This run uses the IHP SG13G2 PDK with a modified .lib file. The gates' delay, capacitance and power values were changed, so the results differ from those of the original IHP SG13G2. The other PDK files (.lef, .gds, wire RC) are unchanged.

[config.mk]
export PLATFORM = ihp-sg13g2
export DESIGN_NAME = serial_adder_fsm_flat
export DESIGN_NICKNAME = d
export VERILOG_FILES = /design/src/rtl/serial_adder_fsm_if.sv /design/src/rtl/serial_adder_fsm.sv /design/src/flat_wrapper.sv
export SDC_FILE = /design/constraint.sdc
export NUM_CORES = 1
export LEC_CHECK = 0
export ABC_AREA = 1
export BUFFER_PORTS_ARGS = -buffer_cell sg13g2_buf_2
export CORE_ASPECT_RATIO = 0.7
export CORE_MARGIN = 22
export CORE_UTILIZATION = 46
export DETAILED_ROUTE_END_ITERATION = 12
export LIB_FILES = /design/modified/sg13g2_stdcell_typ_1p20V_25C.lib
export PLACE_DENSITY_LB_ADDON = 0.1
export SYNTH_ARGS = -nofsm -noshare
export SYNTH_HDL_FRONTEND = slang
export SYNTH_SLANG_ARGS = --single-unit
export TNS_END_PERCENT = 30
[constraint.sdc]
create_clock -name clk -period 1.3 [get_ports clk]
set_input_delay 0.13 -clock clk [delete_from_list [all_inputs] [get_ports clk]]
set_output_delay 0.13 -clock clk [all_outputs]
set_load 0.01 [all_outputs]
[src/rtl/serial_adder_fsm_if.sv]
// Handshake and operand/result bundle for serial_adder_fsm.
// The sub/ovf signals exist only when SERIAL_ADDER_SUB_EN is defined.
interface serial_adder_fsm_if #(
  parameter int WIDTH = 8
) ();
  logic             start;
  logic [WIDTH-1:0] a;
  logic [WIDTH-1:0] b;
  logic             cin;
  logic             busy;
  logic             done;
  logic [WIDTH-1:0] sum;
  logic             cout;
`ifdef SERIAL_ADDER_SUB_EN
  logic             sub;
  logic             ovf;

  modport master (
    output start, a, b, cin, sub,
    input  busy, done, sum, cout, ovf
  );
  modport slave (
    input  start, a, b, cin, sub,
    output busy, done, sum, cout, ovf
  );
`else
  modport master (
    output start, a, b, cin,
    input  busy, done, sum, cout
  );
  modport slave (
    input  start, a, b, cin,
    output busy, done, sum, cout
  );
`endif
endinterface

[src/rtl/serial_adder_fsm.sv]
// Bit-serial adder: one full-adder cell plus a carry flop, WIDTH cycles per sum.
// Define SERIAL_ADDER_SUB_EN to add the subtract mode and overflow flag.
module serial_adder_fsm #(
  parameter int WIDTH = 8
) (
  input logic            clk,
  input logic            rst_n,
  serial_adder_fsm_if.slave bus
);
  localparam int CNTW = $clog2(WIDTH + 1);
  localparam logic [CNTW-1:0] LAST = CNTW'(WIDTH - 1);

  typedef enum logic [1:0] {
    IDLE,
    ADD,
    DONE
  } state_t;

  state_t           state;
  state_t           nxt;
  logic [WIDTH-1:0] a_sr;
  logic [WIDTH-1:0] b_sr;
  logic [WIDTH-1:0] r_sr;
  logic [WIDTH-1:0] r_nx;
  logic [WIDTH-1:0] sum_q;
  logic [CNTW-1:0]  cnt;
  logic             c;
  logic             c_nx;
  logic             s;
  logic             bbit;
  logic             cout_q;
  logic             accept;
  logic             last;

  assign accept = bus.start && (state != ADD);
  assign last   = (state == ADD) && (cnt == LAST);

  always_ff @(posedge clk) begin
    if (!rst_n) state <= IDLE;
    else        state <= nxt;
  end

  always_comb begin
    nxt = state;
    unique case (1'b1)
      (state == IDLE): if (bus.start) nxt = ADD;
      (state == ADD):  if (cnt == LAST) nxt = DONE;
      (state == DONE): nxt = bus.start ? ADD : IDLE;
      default:         nxt = IDLE;
    endcase
  end

  always_comb begin
    bus.busy = (state == ADD);
    bus.done = (state == DONE);
  end

`ifdef SERIAL_ADDER_SUB_EN
  logic sub_q;
  logic ovf_q;
  // subtract is a + ~b + cin, so b is inverted one bit at a time
  assign bbit    = b_sr[0] ^ sub_q;
  assign bus.ovf = ovf_q;
`else
  assign bbit = b_sr[0];
`endif

  assign s    = a_sr[0] ^ bbit ^ c;
  assign c_nx = (a_sr[0] & bbit) | (a_sr[0] & c) | (bbit & c);

  always_comb begin
    r_nx = r_sr >> 1;
    r_nx[WIDTH-1] = s;
  end

  always_ff @(posedge clk) begin
    if (!rst_n) begin
      a_sr   <= '0;
      b_sr   <= '0;
      r_sr   <= '0;
      c      <= 1'b0;
      cnt    <= '0;
      sum_q  <= '0;
      cout_q <= 1'b0;
`ifdef SERIAL_ADDER_SUB_EN
      sub_q  <= 1'b0;
      ovf_q  <= 1'b0;
`endif
    end else if (accept) begin
      a_sr <= bus.a;
      b_sr <= bus.b;
      c    <= bus.cin;
      cnt  <= '0;
      r_sr <= '0;
`ifdef SERIAL_ADDER_SUB_EN
      sub_q <= bus.sub;
`endif
    end else if (state == ADD) begin
      a_sr <= a_sr >> 1;
      b_sr <= b_sr >> 1;
      r_sr <= r_nx;
      c    <= c_nx;
      cnt  <= cnt + CNTW'(1);
      if (last) begin
        sum_q  <= r_nx;
        cout_q <= c_nx;
`ifdef SERIAL_ADDER_SUB_EN
        // c is the carry into the MSB, c_nx the carry out of it
        ovf_q  <= c ^ c_nx;
`endif
      end
    end
  end

  assign bus.sum  = sum_q;
  assign bus.cout = cout_q;
endmodule

[src/flat_wrapper.sv]
// flat-port wrapper written by rule: the top's interface ports become plain ports
module serial_adder_fsm_flat 
#(
  parameter int WIDTH = 8
)
  (clk, rst_n, bus_start, bus_a, bus_b, bus_cin, bus_busy, bus_done, bus_sum, bus_cout);
  serial_adder_fsm_if #(.WIDTH(WIDTH)) bus_i ();
  input logic clk;
  input logic rst_n;
  input wire logic [$bits(bus_i.start)-1:0] bus_start;
  input wire logic [$bits(bus_i.a)-1:0] bus_a;
  input wire logic [$bits(bus_i.b)-1:0] bus_b;
  input wire logic [$bits(bus_i.cin)-1:0] bus_cin;
  output wire logic [$bits(bus_i.busy)-1:0] bus_busy;
  output wire logic [$bits(bus_i.done)-1:0] bus_done;
  output wire logic [$bits(bus_i.sum)-1:0] bus_sum;
  output wire logic [$bits(bus_i.cout)-1:0] bus_cout;
  assign bus_i.start = bus_start;
  assign bus_i.a = bus_a;
  assign bus_i.b = bus_b;
  assign bus_i.cin = bus_cin;
  assign bus_busy = bus_i.busy;
  assign bus_done = bus_i.done;
  assign bus_sum = bus_i.sum;
  assign bus_cout = bus_i.cout;
  serial_adder_fsm #(.WIDTH(WIDTH)) u_core (.clk(clk), .rst_n(rst_n), .bus(bus_i));
endmodule
[ihp-sg13g2_excerpts/config.mk]
# Excerpt of ihp-sg13g2/config.mk
# The design's config.mk overrides what is set with ?=.
export DONT_USE_CELLS += \
sg13g2_lgcp_1 \
sg13g2_sighold \
sg13g2_slgcp_1 \
sg13g2_dfrbp_2
export IO_PLACER_V ?= Metal2
export IO_PLACER_H ?= Metal3
export MIN_ROUTING_LAYER    ?= Metal2
export MAX_ROUTING_LAYER    ?= Metal5
[ihp-sg13g2_excerpts/tech.lef]
# Excerpt of ihp-sg13g2/lef/sg13g2_tech.lef
LAYER Metal1
  TYPE ROUTING ;
  DIRECTION HORIZONTAL ;
  PITCH 0.42 ;
  WIDTH 0.16 ;
END Metal1
LAYER Metal2
  TYPE ROUTING ;
  DIRECTION VERTICAL ;
  PITCH 0.48 ;
  WIDTH 0.20 ;
END Metal2
LAYER Metal3
  TYPE ROUTING ;
  DIRECTION HORIZONTAL ;
  PITCH 0.42 ;
  WIDTH 0.20 ;
END Metal3
LAYER Metal4
  TYPE ROUTING ;
  DIRECTION VERTICAL ;
  PITCH 0.48 ;
  WIDTH 0.20 ;
END Metal4
LAYER Metal5
  TYPE ROUTING ;
  DIRECTION HORIZONTAL ;
  PITCH 0.42 ;
  WIDTH 0.20 ;
END Metal5
# Excerpt of ihp-sg13g2/lef/sg13g2_stdcell.lef
SITE CoreSite
  CLASS CORE ;
  SIZE 0.48 BY 3.78 ;
END CoreSite
[ihp-sg13g2_excerpts/setRC.tcl]
# Excerpt of ihp-sg13g2/setRC.tcl
# kohm/um and pF/um, for estimates until the routed wires are extracted.
set_layer_rc -layer Metal2 -resistance 2.53519E-03 -capacitance 1.69121E-04
set_layer_rc -layer Metal3 -resistance 1.54329E-03 -capacitance 1.82832E-04
set_layer_rc -layer Metal4 -resistance 6.31424E-04 -capacitance 1.66454E-04
set_layer_rc -layer Metal5 -resistance 6.84051E-04 -capacitance 8.57431E-05
set_wire_rc -signal -resistance 2.07259E-03 -capacitance 1.73072E-04
set_wire_rc -clock -resistance 2.48603E-03 -capacitance 1.44812E-04
[ihp-sg13g2_excerpts/modified/cells.lib]
/* modified .lib: these are not the original PDK's values */
/* Excerpt of the modified library that the flow read. It holds, for a selection of cell families,
   the type with the most total area after synthesis of the first run. Some cells of the worst setup
   path after layout of the first run are included. Delay tables are given for some arcs of that
   path, cut to the rows and columns near its slews and loads. Further tables are examples, with
   their first few index points only. Everything else is left out. */
/* /design/modified/sg13g2_stdcell_typ_1p20V_25C.lib (modified) */
library (sg13g2_stdcell_typ_1p20V_25C) {
  delay_model : table_lookup;
  capacitive_load_unit (1,pf);
  leakage_power_unit : "1pW";
  time_unit : "1ns";
  voltage_unit : "1V";
  nom_voltage : 1.2;
  power_lut_template (POWER_7x7ds1) {
    variable_1 : input_transition_time;
    variable_2 : total_output_net_capacitance;
  }
  lu_table_template (TIMING_DELAY_7x7ds1) {
    variable_1 : input_net_transition;
    variable_2 : total_output_net_capacitance;
  }
  power_lut_template (passive_POWER_7x1ds1) {
    variable_1 : input_transition_time;
  }
  cell (sg13g2_a21oi_1) {
    area : 9.072;
    cell_leakage_power : 156.833;
    pin (Y) {
      direction : "output";
      function : "!((A1*A2)+B1)";
      timing () {
        related_pin : "A1";
        timing_sense : negative_unate;
        timing_type : combinational;
        cell_rise (TIMING_DELAY_7x7ds1) {
          index_1 ("0.0186, 0.0966, 0.174");
          index_2 ("0.001, 0.0234");
          values ( \
            "0.055354, 0.21087", \
            "0.0857244, 0.249171", \
            "0.102349, 0.281373" \
          );
        }
      }
      internal_power () {
        related_pin : "B1";
        rise_power (POWER_7x7ds1) {
          index_1 ("0.0186, 0.0966");
          index_2 ("0.001, 0.0234");
          values ( \
            "0.00160949, 0.00193062", \
            "0.00156683, 0.00175201" \
          );
        }
      }
    }
    pin (A1) {
      direction : "input";
      capacitance : 0.00256183;
    }
    pin (A2) {
      direction : "input";
      capacitance : 0.00259207;
    }
    pin (B1) {
      direction : "input";
      capacitance : 0.00244655;
    }
  }
  cell (sg13g2_buf_4) {
    area : 14.5152;
    cell_leakage_power : 506.031;
    pin (X) {
      direction : "output";
      function : "A";
    }
    pin (A) {
      direction : "input";
      capacitance : 0.00270257;
    }
  }
  cell (sg13g2_buf_8) {
    area : 23.5872;
    pin (X) {
      direction : "output";
      function : "A";
      timing () {
        related_pin : "A";
        timing_sense : positive_unate;
        timing_type : combinational;
        cell_rise (TIMING_DELAY_7x7ds1) {
          index_1 ("0.0186, 0.0966");
          index_2 ("0.001, 0.1872");
          values ( \
            "0.0838056, 0.193066", \
            "0.140518, 0.251543" \
          );
        }
      }
    }
    pin (A) {
      direction : "input";
      capacitance : 0.00625302;
    }
  }
  cell (sg13g2_dfrbpq_1) {
    area : 48.9888;
    cell_leakage_power : 1240.55;
    pin (Q) {
      direction : "output";
      function : "IQ";
      timing () {
        related_pin : "CLK";
        timing_sense : non_unate;
        timing_type : rising_edge;
        cell_rise (TIMING_DELAY_7x7ds1) {
          index_1 ("0.0186, 0.0966");
          index_2 ("0.001, 0.0234");
          values ( \
            "0.181322, 0.257005", \
            "0.224904, 0.301254" \
          );
        }
      }
    }
    pin (CLK) {
      direction : "input";
      capacitance : 0.00204956;
      internal_power () {
        rise_power (passive_POWER_7x1ds1) {
          index_1 ("0.0186, 0.0966");
          values ( \
            "0.0127038, 0.0122596" \
          );
        }
      }
    }
    pin (D) {
      direction : "input";
      capacitance : 0.00105052;
    }
    pin (RESET_B) {
      direction : "input";
      capacitance : 0.00376413;
    }
    ff (IQ,IQN) {
      clear : "RESET_B'";
      clocked_on : "CLK";
      next_state : "D";
    }
  }
  cell (sg13g2_inv_1) {
    area : 5.4432;
    cell_leakage_power : 145.537;
    pin (Y) {
      direction : "output";
      function : "!(A)";
    }
    pin (A) {
      direction : "input";
      capacitance : 0.00255203;
    }
  }
  cell (sg13g2_inv_2) {
    area : 7.2576;
    pin (Y) {
      direction : "output";
      function : "!(A)";
      timing () {
        related_pin : "A";
        timing_sense : negative_unate;
        timing_type : combinational;
        cell_fall (TIMING_DELAY_7x7ds1) {
          index_1 ("0.0186, 0.0966, 0.174");
          index_2 ("0.001, 0.0468");
          values ( \
            "0.0290687, 0.1204", \
            "0.0574864, 0.196978", \
            "0.0721765, 0.253999" \
          );
        }
      }
    }
    pin (A) {
      direction : "input";
      capacitance : 0.00505064;
    }
  }
  cell (sg13g2_nand2_1) {
    area : 7.2576;
    cell_leakage_power : 98.3072;
    pin (Y) {
      direction : "output";
      function : "!(A*B)";
      timing () {
        related_pin : "A";
        timing_sense : negative_unate;
        timing_type : combinational;
        cell_rise (TIMING_DELAY_7x7ds1) {
          index_1 ("0.0186, 0.0966");
          index_2 ("0.001, 0.0234, 0.039");
          values ( \
            "0.0327139, 0.125079, 0.187338", \
            "0.0629361, 0.186499, 0.250979" \
          );
        }
      }
      internal_power () {
        related_pin : "B";
        rise_power (POWER_7x7ds1) {
          index_1 ("0.0186, 0.0966");
          index_2 ("0.001, 0.0234");
          values ( \
            "0.00180306, 0.00193944", \
            "0.00166205, 0.00181361" \
          );
        }
      }
    }
    pin (A) {
      direction : "input";
      capacitance : 0.00300137;
    }
    pin (B) {
      direction : "input";
      capacitance : 0.00309724;
    }
  }
  cell (sg13g2_nor2_2) {
    area : 10.8864;
    cell_leakage_power : 331.722;
    pin (Y) {
      direction : "output";
      function : "!(A+B)";
      timing () {
        related_pin : "A";
        timing_sense : negative_unate;
        timing_type : combinational;
        cell_rise (TIMING_DELAY_7x7ds1) {
          index_1 ("0.0186, 0.0966");
          index_2 ("0.001, 0.0234");
          values ( \
            "0.0543645, 0.14656", \
            "0.0865648, 0.188919" \
          );
        }
      }
    }
    pin (A) {
      direction : "input";
      capacitance : 0.00516495;
    }
    pin (B) {
      direction : "input";
      capacitance : 0.00498784;
    }
  }
  cell (sg13g2_tiehi) {
    area : 7.2576;
    cell_leakage_power : 102.196;
    pin (L_HI) {
      direction : "output";
      function : "1";
    }
  }
  cell (sg13g2_xnor2_1) {
    area : 14.5152;
    cell_leakage_power : 496.656;
    pin (Y) {
      direction : "output";
      function : "!(A^B)";
      timing () {
        related_pin : "A";
        timing_sense : non_unate;
        timing_type : combinational;
        cell_rise (TIMING_DELAY_7x7ds1) {
          index_1 ("0.0186, 0.0966, 0.174");
          index_2 ("0.001, 0.0234, 0.039");
          values ( \
            "0.0603797, 0.206921, 0.306745", \
            "0.090951, 0.242627, 0.342856", \
            "0.109942, 0.273467, 0.374562" \
          );
        }
      }
    }
    pin (A) {
      direction : "input";
      capacitance : 0.00477852;
    }
    pin (B) {
      direction : "input";
      capacitance : 0.00432506;
    }
  }
}
(results with the modified .lib)
; ---- After elaboration in Yosys (flattened, before gate mapping)
; Cells that the tools add are included.
[totals]
ff_bits = 40
input_bits = 20
out_inout_bits = 11
elab_cells = 41
[op_classes]
n_addsub = 1
n_eq_ne = 6
n_mux = 10
n_bitwise = 9
reduce_logical = 7
[ops]
columns = op, n
row1 = 8-bit two-way mux, 4
row2 = 2-bit one-hot mux with 3 select lines, 1
row3 = 4-bit by 1-bit adder with 4-bit output (second input constant), 1
row4 = 4-bit by 3-bit == test with 1-bit output (second input constant), 1
row5 = 2-bit two-way mux, 2
row6 = 2-bit by 1-bit != test with 1-bit output (second input constant), 2
row7 = 1-bit AND, 3
row8 = 1-bit two-way mux, 3
row9 = 3-bit AND reduction, 1
row10 = 2-bit by 1-bit == test with 1-bit output (second input constant), 1
row11 = 2-bit == test (second input constant), 1
row12 = 1-bit logical AND, 2
row13 = 2-bit logical NOT, 1
row14 = 2-bit != test (second input constant), 1
row15 = 1-bit NOT, 2
row16 = 1-bit bitwise OR, 2
row17 = 2-bit AND reduction, 1
row18 = 2-bit nonzero test, 1
row19 = 2-bit OR reduction, 1
row20 = 1-bit XOR, 2

; ---- Longest topological paths before layout
; Gate-level depths: netlist of the first run.
[depth]
ltp_word = 5
mapped_depth = 7
ltp_nobuf = 6

; ---- Worst setup path before layout of the first run
; Ideal clock, no wire load.
[synth_path]
kind = flip-flop to flip-flop
startpoint = register u_core.state[0]
endpoint = register u_core.cnt[0]
setup_ns = 0.144
arrival_ns = 1.000
required_ns = 1.156
slack_ns = 0.156
stages_incl_launch_ff = 8
path_buffers = 2
synth_period_minus_slack_ns = 1.144
cell_sequence = dfrbpq_1 inv_2 nor2_2 nor2b_1 buf_4 nand2b_2 buf_8 a21oi_2
[synth_between]
elab_chain_len = 3
word_cells_on_any_way = 4
classes_between = eq/ne (2) / reduce/logical (2)
[synth_lines]
columns = element, line
row1 = start: declaration, serial_adder_fsm.sv:19  ; state_t state;
row2 = start signal: assignment, serial_adder_fsm.sv:40  ; else state <= nxt;
row3 = 2-bit by 1-bit != test with 1-bit output, serial_adder_fsm.sv:35  ; assign accept = bus.start && (state != ADD);
row4 = 1-bit logical AND, serial_adder_fsm.sv:35
row5 = 2-bit OR reduction (no source line), n/a
row6 = end signal: assignment, serial_adder_fsm.sv:103  ; cnt <= cnt + CNTW'(1);
row7 = end: declaration, serial_adder_fsm.sv:26  ; logic [CNTW-1:0] cnt;
; Several ways; a longest one is shown, not always the timed one.
; A chain may end at the register's enable or synchronous reset.

; ---- Worst setup path after layout of the first run
[layout_path]
startpoint = register u_core.state[0]
endpoint = output port bus_busy
[layout_between]
elab_chain_len = 1
[layout_lines]
columns = element, line
row1 = 2-bit by 1-bit == test with 1-bit output, serial_adder_fsm.sv:54  ; bus.busy = (state == ADD);
row2 = end: declaration, flat_wrapper.sv:14  ; output wire logic [$bits(bus_i.busy)-1:0] bus_busy;
; No other way between the ends.

; ---- Cells and area after synthesis of the first run, for the excerpt's cell types
[synth_cells_by_type]
columns = cell, n, area_um2
row1 = dfrbpq_1, 39, 1910.6
row2 = a21oi_1, 33, 299.4
row3 = nand2_1, 41, 297.6
row4 = nor2_2, 10, 108.9
row5 = buf_4, 3, 43.5
row6 = xnor2_1, 3, 43.5
row7 = inv_1, 6, 32.7
row8 = buf_8, 1, 23.6
row9 = inv_2, 1, 7.3
row10 = tiehi, 1, 7.3
row11 = types not in the excerpt (12), 50, 487.4
row12 = total, 188, 3261.6

; ---- Cell delays on the worst setup path of the routed design of the first run
; Loads are pin plus wire capacitance. Wire resistance can move a delay away from a plain table lookup.
[layout_launch]
kind = flip-flop to output port
launch_clk_at_ns = 0.3418
[layout_path_arcs]
columns = cell, arc, edges, wire_delay_in_ns, input_slew_ns, load_cap_pF, arc_delay_ns
row1 = dfrbpq_1, CLK to Q, rise to rise, 0.0000, 0.0551, 0.0084, 0.2268
row2 = inv_2, A to Y, rise to fall, 0.0001, 0.0511, 0.0094, 0.0613
row3 = nor2_2, A to Y, fall to rise, 0.0001, 0.0422, 0.0119, 0.1105
row4 = buf_8, A to X, rise to rise, 0.0001, 0.0960, 0.0356, 0.1606
row5 = buf_16, A to X, rise to rise, 0.0004, 0.0501, 0.0250, 0.1138
row6 = buf_16, A to X, rise to rise, 0.0004, 0.0323, 0.0121, 0.0972
[layout_path_end]
arrival_ns = 1.1134
required_ns = 1.1700
slack_ns = 0.0566

(results with the modified .lib)
==> flow_summary.yaml, run 1 <==
status:
  outcome: "completed"
global_routing:
  grt_pass1_vias: 1589
  grt_overflow_total: 0
  antenna_found_initial: 0
  gr-usage-all-layers: 0.0518
  grt_first_pass_wirelength_mm: 9.16
  grt_max_degree: 9
sta:
  fmaxAchievable_mhz: 804
  period_needed_ns: 1.24
  setup_tns_ns: 0
  fin_crit_sh: 0.956
  slew_violations: 0
  setup_viol: 0
  worstMarginPinSlew_ns: 0.231
  clock_skew_ns: 0.00864
  drv_fanout: 0
  whs_ns: 0.0537
  setup_slack_ns: 0.0566
  max-slew-margin-rel: 0.908
  grt_setup_unrepaired: "true"
  final-hold-violation-count: 0
layout:
  fin_util: 0.618
  syn_to_final_growth_pct: 29.3
  antenna_cells: 0
  fillers: 372
  drive_above_1_share: 0.250
  mostFrequentLayoutCells: "nand2_1, dfrbpq_1, tiehi"
  num-nets-final: 309
  final_common_cell: "nand2_1"
synth:
  yosys.area.top_type: "dfrbpq_1"
  synth_top_area_share: 0.586
  syn_area_um2: 3260
  ys_types: 22
  yosysWarningCount: 1
  ys_ff_latch: 39
  ys_seq_area_frac: 0.586
  synth_cells: 188
  synth.avg_cell_area_um2: 17.4
  synthTopCellsByArea: "dfrbpq_1, a21oi_1, nand2_1"
floorplanning:
  start_util: 0.478
  die_x_um: 145
  die_height_um: 114
  dieArea_um2: 16600
  boundaryPins: 31
  rows: 18
  num_tap_cells: 0
  core-area_um2: 6830
power:
  ir_drop_uv: 4580
  p_per_area_nw_per_um2: 590
  power_w: 0.00249
  power.static_leakage_nw: 323
cts:
  cts_root_buffer: "buf_4"
  cts_sinks: 39
  clkTransAtPathRegs_ns: 0.06
  clock_latency_ns: 0.35
  cts_buffers: 9
  cts_buffer_depth: 2
  tritoncts: "done"
  h-tree-depth: 3
  ctsHoldBuffers: 0
detailed_routing:
  drt_first_iter_violations: 61
  postRouteAntennaNets: 0
  wl_per_cell_um: 20.1
  drc: 0
  drt-total-wl_mm: 5.78
  drt-vias-per-instance: 5.12
  vias: 1475
  firstDrtPassIters: 4
run:
  drv_cap: 0
critical_path:
  worst_path_largest_cell_delay_ns: 0.23
  worstPathCellList: "inv_2 > nor2_2 > buf_8 > buf_16 > buf_16"
  crit_slowest_cell: "dfrbpq_1"
  crit_top_cell: "buf_16"
  crit_path_max_fanout: 6
  rrSetupSlack_ns: 0.06
  end_kind: "output port"
  path_class: "register to output port"
  arrival_ns: 1.11
  start_kind: "register"
  timing.rr.start: "u_core.state[0]$_SDFFE_PN0P_"
  reg2regPathDepth: 7
  required_ns: 1.17
  r2r_end: "u_core.b_sr[5]$_SDFFE_PN0P_"
placement:
  portBuffers: 30
  place_ws_ns: -0.00390
  routabilityCongestion: 0.501
  hpwlAfterDp_mm: 4.59
min_path:
  min_from: "bus_a[4]"
  hold_path_depth: 3
  hold_path_class: "input port to register"
  hold_end: "u_core.a_sr[4]$_SDFFE_PN0P_"
==> sequential cells by signal, summed over array words and instances (netlist names) <==
register and cells:
u_core.bus.cout 1, u_core.state 2, u_core.c 1, u_core.cnt 4, u_core.r_sr 7, u_core.a_sr 8
u_core.bus.sum 8, u_core.b_sr 8
==> cell families after synthesis <==
kind of cell / synth area share
buf+inv: 0.0478
simple gates: 0.189
flops: 0.586
xor+xnor: 0.0134
compound gates: 0.162
other cells: 0.00223
==> synth_stat cells <==
cell type	count
nand2_1	41
dfrbpq_1	39
a21oi_1	33
a22oi_1	17
nor2_1	10
nor2_2	10
nor2b_1	7
inv_1	6
a21oi_2	3
buf_1	3
buf_2	3
buf_4	3
xnor2_1	3
nor3_1	2
buf_8	1
inv_2	1
nand2_2	1
nand2b_1	1
nand2b_2	1
nand3_1	1
nand3b_1	1
tiehi	1
==> through the flow <==
stage / cell area, µm² / cells
2_1_floorplan: 3540 / 226
3_3_place_gp: 3920 / 275
3_5_place_dp: 3920 / 275
4_1_cts: 4090 / 285
5_1_grt: 4220 / 288
6_report: 4220 / 288
==> worst max path at each step <==
stage	from	endpoint	slack, ns	cells past startpoint
3_5_place_dp	u_core.state[0]$_SDFFE_PN0P_	u_core.bus.sum[4]$_SDFFE_PN0P_	-0.004	7
5_1_grt	u_core.state[0]$_SDFFE_PN0P_	u_core.b_sr[5]$_SDFFE_PN0P_	-0.04	7
4_1_cts	u_core.state[0]$_SDFFE_PN0P_	bus_busy	0.002	5
6_report	u_core.state[0]$_SDFFE_PN0P_	bus_busy	0.06	5
2_1_floorplan	u_core.state[0]$_SDFFE_PN0P_	u_core.cnt[0]$_SDFFE_PP0P_	0.16	7
3_3_place_gp	u_core.state[0]$_SDFFE_PN0P_	u_core.bus.sum[4]$_SDFFE_PN0P_	0.02	7
==> report_power, final <==
| group | internal, W | switching, W |
|---|---|---|
| clock network | 0.000194 | 0.000217 |
| logic | 0.0000681 | 0.0000888 |
| registers | 0.00191 | 0.0000130 |
==> cell type report <==
class,instances,area (µm²),area share
clock buffers,10,140,0.0331
repair buffers,62,648,0.154
inverters,7,39.9,0.00947
flip-flops and latches,39,1910,0.453
multi-input cells,131,1200,0.284
tie cells,39,283,0.0671
==> metal layers <==
| metal | track usage | vias to the layer above | wire length, µm |
|---|---|---|---|
| Metal4 | 0.00206 | 0 | 91 |
| Metal5 | 0 | - | 0 |
| Metal1 | - | 825 | - |
| Metal3 | 0.0894 | 18 | 2690 |
| Metal2 | 0.120 | 632 | 3000 |
==> worst max-delay path, delay by kind of cell (launching register included) <==
| family | cells | cell delay, ns |
|---|---|---|
| buffers and inverters | 4 | 0.43 |
| and+or+nand+nor | 1 | 0.11 |
| DFF | 1 | 0.23 |
==> what timing repair did <==
action | in CTS | in global routing
endpoints found under the setup margin | 3 | 20
setup buffers | 0 | 3
gates resized for setup | 5 | 16
pin swaps | 0 | 1
No activity file was read; power rests on OpenSTA's default activity.
==> inputs of run 2 (changes only) <==
--- a/constraint.sdc
+++ b/constraint.sdc
@@ -3,2 +3,2 @@
 set_output_delay 0.13 -clock clk [all_outputs]
-set_load 0.01 [all_outputs]
+set_load 0.1 [all_outputs]
(results with the modified .lib)
==> run 2 against run 1 <==
  * Clock-buffer cell count unchanged
  * Die area did not move
  * Global-route usage rose by 0.18 points
  * Sequential cell count unchanged
  * Final cell count shrank 1.4%
  * Critical path depth fell by 1
  * Combinational power decreased by 4%
  * Clock power about the same
  * Critical path type unchanged
  * Setup slack worse by 0.025 ns
==> flow_summary.yaml, run 2 (same netlist as run 1, synthesis figures left out) <==
sta:
  clock_skew_ns: 0.00901
  final-hold-violation-count: 0
  fmaxAchievable_mhz: 789
  grt_setup_unrepaired: "true"
  setup_viol: 0
  max-slew-margin-rel: 0.868
  worstMarginPinSlew_ns: 0.330
  fin_crit_sh: 0.976
  setup_slack_ns: 0.0318
  drv_fanout: 0
  slew_violations: 0
  period_needed_ns: 1.27
  whs_ns: 0.0536
layout:
  syn_to_final_growth_pct: 27.0
  mostFrequentLayoutCells: "nand2_1, tiehi, dfrbpq_1"
  regArea_um2: 1910
  fillers: 390
  postLayoutCellArea_um2: 4140
  antenna_cells: 0
  num-nets-final: 305
  fin_util: 0.607
  final_common_cell: "nand2_1"
  multiInputGateArea_um2: 1200
  drive_above_1_share: 0.243
critical_path:
  reg2regPathDepth: 6
  crit_start: "u_core.state[0]$_SDFFE_PN0P_"
  worst_path_largest_cell_delay_ns: 0.26
  worstPathCellList: "inv_4 > nor2_2 > buf_8 > buf_16"
  crit_family: "buffers and inverters"
  crit_path_max_fanout: 6
  r2r_end: "u_core.b_sr[4]$_SDFFE_PN0P_"
  worstSetupEndpoint: "bus_busy"
  path_class: "register to output port"
  rrSetupSlack_ns: 0.05
  start_kind: "register"
  end_kind: "output port"
  cp_num_buf_inv: 3
  timing.rr.start: "u_core.state[0]$_SDFFE_PN0P_"
  required_ns: 1.17
  worst-path-stages: 4
  arrival_ns: 1.14
  crit_slowest_cell: "dfrbpq_2"
detailed_routing:
  dr_wl_metal4_um: 77
  wl_per_cell_um: 20.1
  postRouteAntennaNets: 0
  drt-vias-per-instance: 5.17
  route.metal3.wl_mm: 2.66
  drt-total-wl_mm: 5.72
  firstDrtPassIters: 4
  drt_first_iter_violations: 68
  vias: 1469
  wl_metal2_mm: 2.98
  drc: 0
floorplanning:
  start_util: 0.478
  rows: 18
  die_x_um: 145
  die_height_um: 114
  num_tap_cells: 0
  boundaryPins: 31
  core-area_um2: 6830
  dieArea_um2: 16600
global_routing:
  grt_overflow_total: 0
  grt_max_degree: 9
  gr-usage-all-layers: 0.0535
  grt_first_pass_wirelength_mm: 9.91
  grt_pass1_vias: 1656
  antenna_found_initial: 0
power:
  power.internal_w: 0.00216
  swShare: 0.131
  power.static_leakage_nw: 323
  p_clk_frac: 0.165
  comb_power_share: 0.060
  ir_drop_uv: 4720
  p_per_area_nw_per_um2: 599
  p_sw_w: 0.000325
  p_seq_frac: 0.774
cts:
  clock_latency_ns: 0.34
  clkTransAtPathRegs_ns: 0.06
  h-tree-depth: 3
  cts_buffers: 9
  cts_root_buffer: "buf_4"
  ctsHoldBuffers: 0
  cts_buffer_depth: 2
  cts_sinks: 39
  tritoncts: "done"
placement:
  hpwlAfterDp_mm: 4.50
  routabilityCongestion: 0.501
  place_ws_ns: 0.0231
  place_area_um2: 3880
  portBuffers: 30
min_path:
  hold_path_class: "input port to register"
status:
  outcome: "completed"
run:
  drv_cap: 0
## run 2: changes by cell type in the layout (fill, tap and decap cells not counted), sizes merged
cell	before	now
buf	72	68
## run 2: worst min-delay path, cell delays in order
cell and delay [ns]:
buf_2 0.10, nand2b_2 0.06, nor3_1 0.06
## run 2: cell type report
type                    count  share of cell area
repair buffers             58               0.137
inverters                   7              0.0105
multi-input cells         131               0.289
tie cells                  39              0.0683
clock buffers              10              0.0337
flip-flops and latches     39               0.461
## run 2: how the worst min path moves through the flow
stage	start	to	slack [ns]	depth (start not counted)
floorplan	rst_n	u_core.cnt[1]$_SDFFE_PP0P_	0.25	2
global placement	u_core.bus.sum[1]$_SDFFE_PN0P_	u_core.bus.sum[1]$_SDFFE_PN0P_	0.35	2
detailed placement	u_core.bus.sum[3]$_SDFFE_PN0P_	u_core.bus.sum[3]$_SDFFE_PN0P_	0.36	2
global route	rst_n	u_core.cnt[1]$_SDFFE_PP0P_	0.03	3
CTS	rst_n	u_core.cnt[1]$_SDFFE_PP0P_	0.04	3
finish	rst_n	u_core.cnt[1]$_SDFFE_PP0P_	0.05	3
## run 2: repair_timing
item	CTS	global route
pin swaps	1	1
resized for setup	5	12
endpoints found under the setup margin	4	39
setup buffers	1	2
cloned	0	0
## run 2: through the flow
step                      cells  setup TNS [ns]  total power, W
after floorplan             226               0         0.00204
after global placement      271               0         0.00208
after detailed placement    271               0         0.00209
after CTS                   282               0         0.00250
after global routing        284          -0.417         0.00257
final                       284               0         0.00248
## run 2: power groups by stage
| stage | sequential [W] | combinational [W] | clock [W] |
|---|---|---|---|
| global route | 0.00192 | 0.000173 | 0.000479 |
| CTS | 0.00192 | 0.000145 | 0.000430 |
| global placement | 0.00195 | 0.000132 | 0 |
| floorplan | 0.00195 | 0.0000902 | 0 |
| detailed placement | 0.00195 | 0.000133 | 0 |
| finish | 0.00192 | 0.000150 | 0.000410 |
## run 2: metal layers
layer,share of wire,track usage,up-vias
Metal5,0,0,-
Metal4,0.013,0,0
Metal3,0.46,0.0861,12
Metal2,0.52,0.136,639
Metal1,-,-,818
==> inputs of run 3 (changes only) <==
Settings changed: CELL_PAD_IN_SITES_DETAIL_PLACEMENT set to 0, CELL_PAD_IN_SITES_GLOBAL_PLACEMENT set to 2, CORE_UTILIZATION 46 to 37.
(results with the modified .lib)
==> run 3 against run 2 <==
  * Maximum frequency rose by 0.32%
  * Worst hold slack got worse by 0.0059 ns
  * Sequential share of layout area fell by 0.97 points
  * Via count decreased by 0.68%
  * Die area increased by 16%
  * Routed wire length grew 3.1%
  * Non-clock buffer count rose by 2
  * Clock-buffer cell count is the same
  * Sequential cell count did not move
  * Clock power up 1%
  * Design area up 2.1%
  * Utilization shrank 11 points
  * Critical endpoint unchanged
  * Largest power group unchanged
==> flow_summary.yaml, run 3 (same netlist as run 1, synthesis figures left out) <==
cts:
  h-tree-depth: 3
  clock_latency_ns: 0.34
  cts_root_buffer: "buf_4"
  clkTransAtPathRegs_ns: 0.06
  cts_sinks: 39
  tritoncts: "done"
  cts_buffer_depth: 2
  cts_buffers: 9
sta:
  grt_setup_unrepaired: "true"
  whs_ns: 0.0476
  period_needed_ns: 1.26
  max-slew-margin-rel: 0.870
  drv_fanout: 0
  slew_violations: 0
  fin_crit_sh: 0.972
  worstMarginPinSlew_ns: 0.325
  fmaxAchievable_mhz: 791
  clock_skew_ns: 0.00842
  setup_tns_ns: 0
  final-hold-violation-count: 0
  setup_viol: 0
power:
  power.static_leakage_nw: 502
  ir_drop_uv: 4430
  p_per_area_nw_per_um2: 590
  power_w: 0.00250
detailed_routing:
  wl_per_cell_um: 20.6
  drt-vias-per-instance: 5.10
  postRouteAntennaNets: 0
  drt_first_iter_violations: 40
  drc: 0
  vias: 1459
  drt-total-wl_mm: 5.90
  firstDrtPassIters: 4
layout:
  antenna_cells: 0
  fillers: 505
  regArea_um2: 1910
  mostFrequentLayoutCells: "nand2_1, dfrbpq_1, tiehi"
  multiInputGateArea_um2: 1200
  final_common_cell: "nand2_1"
  syn_to_final_growth_pct: 29.6
  drive_above_1_share: 0.259
  num-nets-final: 307
floorplanning:
  dieArea_um2: 19100
  core-area_um2: 8460
  die_x_um: 156
  die_height_um: 123
  start_util: 0.386
  boundaryPins: 31
  rows: 20
  num_tap_cells: 0
global_routing:
  grt_pass1_vias: 1586
  antenna_found_initial: 0
  gr-usage-all-layers: 0.0455
  grt_overflow_total: 0
  grt_max_degree: 9
  grt_first_pass_wirelength_mm: 9.65
critical_path:
  start_kind: "register"
  crit_slowest_cell: "dfrbpq_1"
  worstPathCellList: "inv_2 > nor2_2 > buf_8 > buf_16"
  arrival_ns: 1.13
  required_ns: 1.17
  crit_family: "buffers and inverters"
  path_class: "register to output port"
  worst_path_largest_cell_delay_ns: 0.23
  cp_num_buf_inv: 3
  end_kind: "output port"
  crit_path_max_fanout: 7
min_path:
  hold_path_class: "input port to register"
placement:
  routabilityCongestion: 0.482
  hpwlAfterDp_mm: 4.59
  portBuffers: 30
status:
  outcome: "completed"
run:
  drv_cap: 0
run 3: changes by cell type in the layout (fill, tap and decap cells not counted), sizes merged:
cell,change
buf,+2
run 3: stage by stage:
step / area (µm²) / instances / setup slack [ns] / util
2_1_floorplan: 3540 / 226 / 0.0278 / -
3_3_place_gp: 3880 / 270 / 0.0182 / 0.459
3_5_place_dp: 3880 / 270 / -0.0139 / 0.459
4_1_cts: 4050 / 280 / -0.0460 / 0.479
5_1_grt: 4230 / 286 / -0.0672 / 0.500
6_report: 4230 / 286 / 0.0358 / 0.500
run 3: layout make-up:
class                   count  area share
clock buffers              10      0.0330
repair buffers             60       0.155
flip-flops and latches     39       0.452
multi-input cells         131       0.284
inverters                   7     0.00944
tie cells                  39      0.0669
run 3: timing repair:
action | 4_1_cts | 5_1_grt
gates resized for setup | 4 | 22
setup buffers | 0 | 6
hold buffers | 0 | 0
pin swaps | 0 | 2
setup endpoints to repair | 11 | 25
run 3: path summary, 6_finish.rpt:
check / from / to / slack [ns] / cells after the start
worst min register to register: u_core.bus.sum[2]$_SDFFE_PN0P_ / u_core.bus.sum[2]$_SDFFE_PN0P_ / 0.37 / 2
worst max-delay path: u_core.state[0]$_SDFFE_PN0P_ / bus_busy / 0.04 / 4
worst max register to register: u_core.state[0]$_SDFFE_PN0P_ / u_core.b_sr[0]$_SDFFE_PN0P_ / 0.04 / 7
worst min-delay path: rst_n / u_core.cnt[1]$_SDFFE_PP0P_ / 0.05 / 3
run 3: tightest hold or removal path, delay by kind of cell:
family                 cells  cell delay (ns)
buffers and inverters      1             0.10
AND/OR/NAND/NOR            2             0.12
run 3: layer usage:
| metal | vias to the layer above | routed length, µm | GRT usage |
|---|---|---|---|
| Metal4 | 0 | 46 | 0 |
| Metal1 | 821 | - | - |
| Metal5 | - | 0 | 0 |
| Metal2 | 627 | 2970 | 0.0970 |
| Metal3 | 11 | 2890 | 0.0859 |
run 3: power breakdown:
group	internal (W)	total (W)	switching, W
Combinational	0.0000649	0.000161	0.0000964
Clock	0.000194	0.000416	0.000222
Sequential	0.00191	0.00192	0.0000136
Total	0.00216	0.00250	0.000332
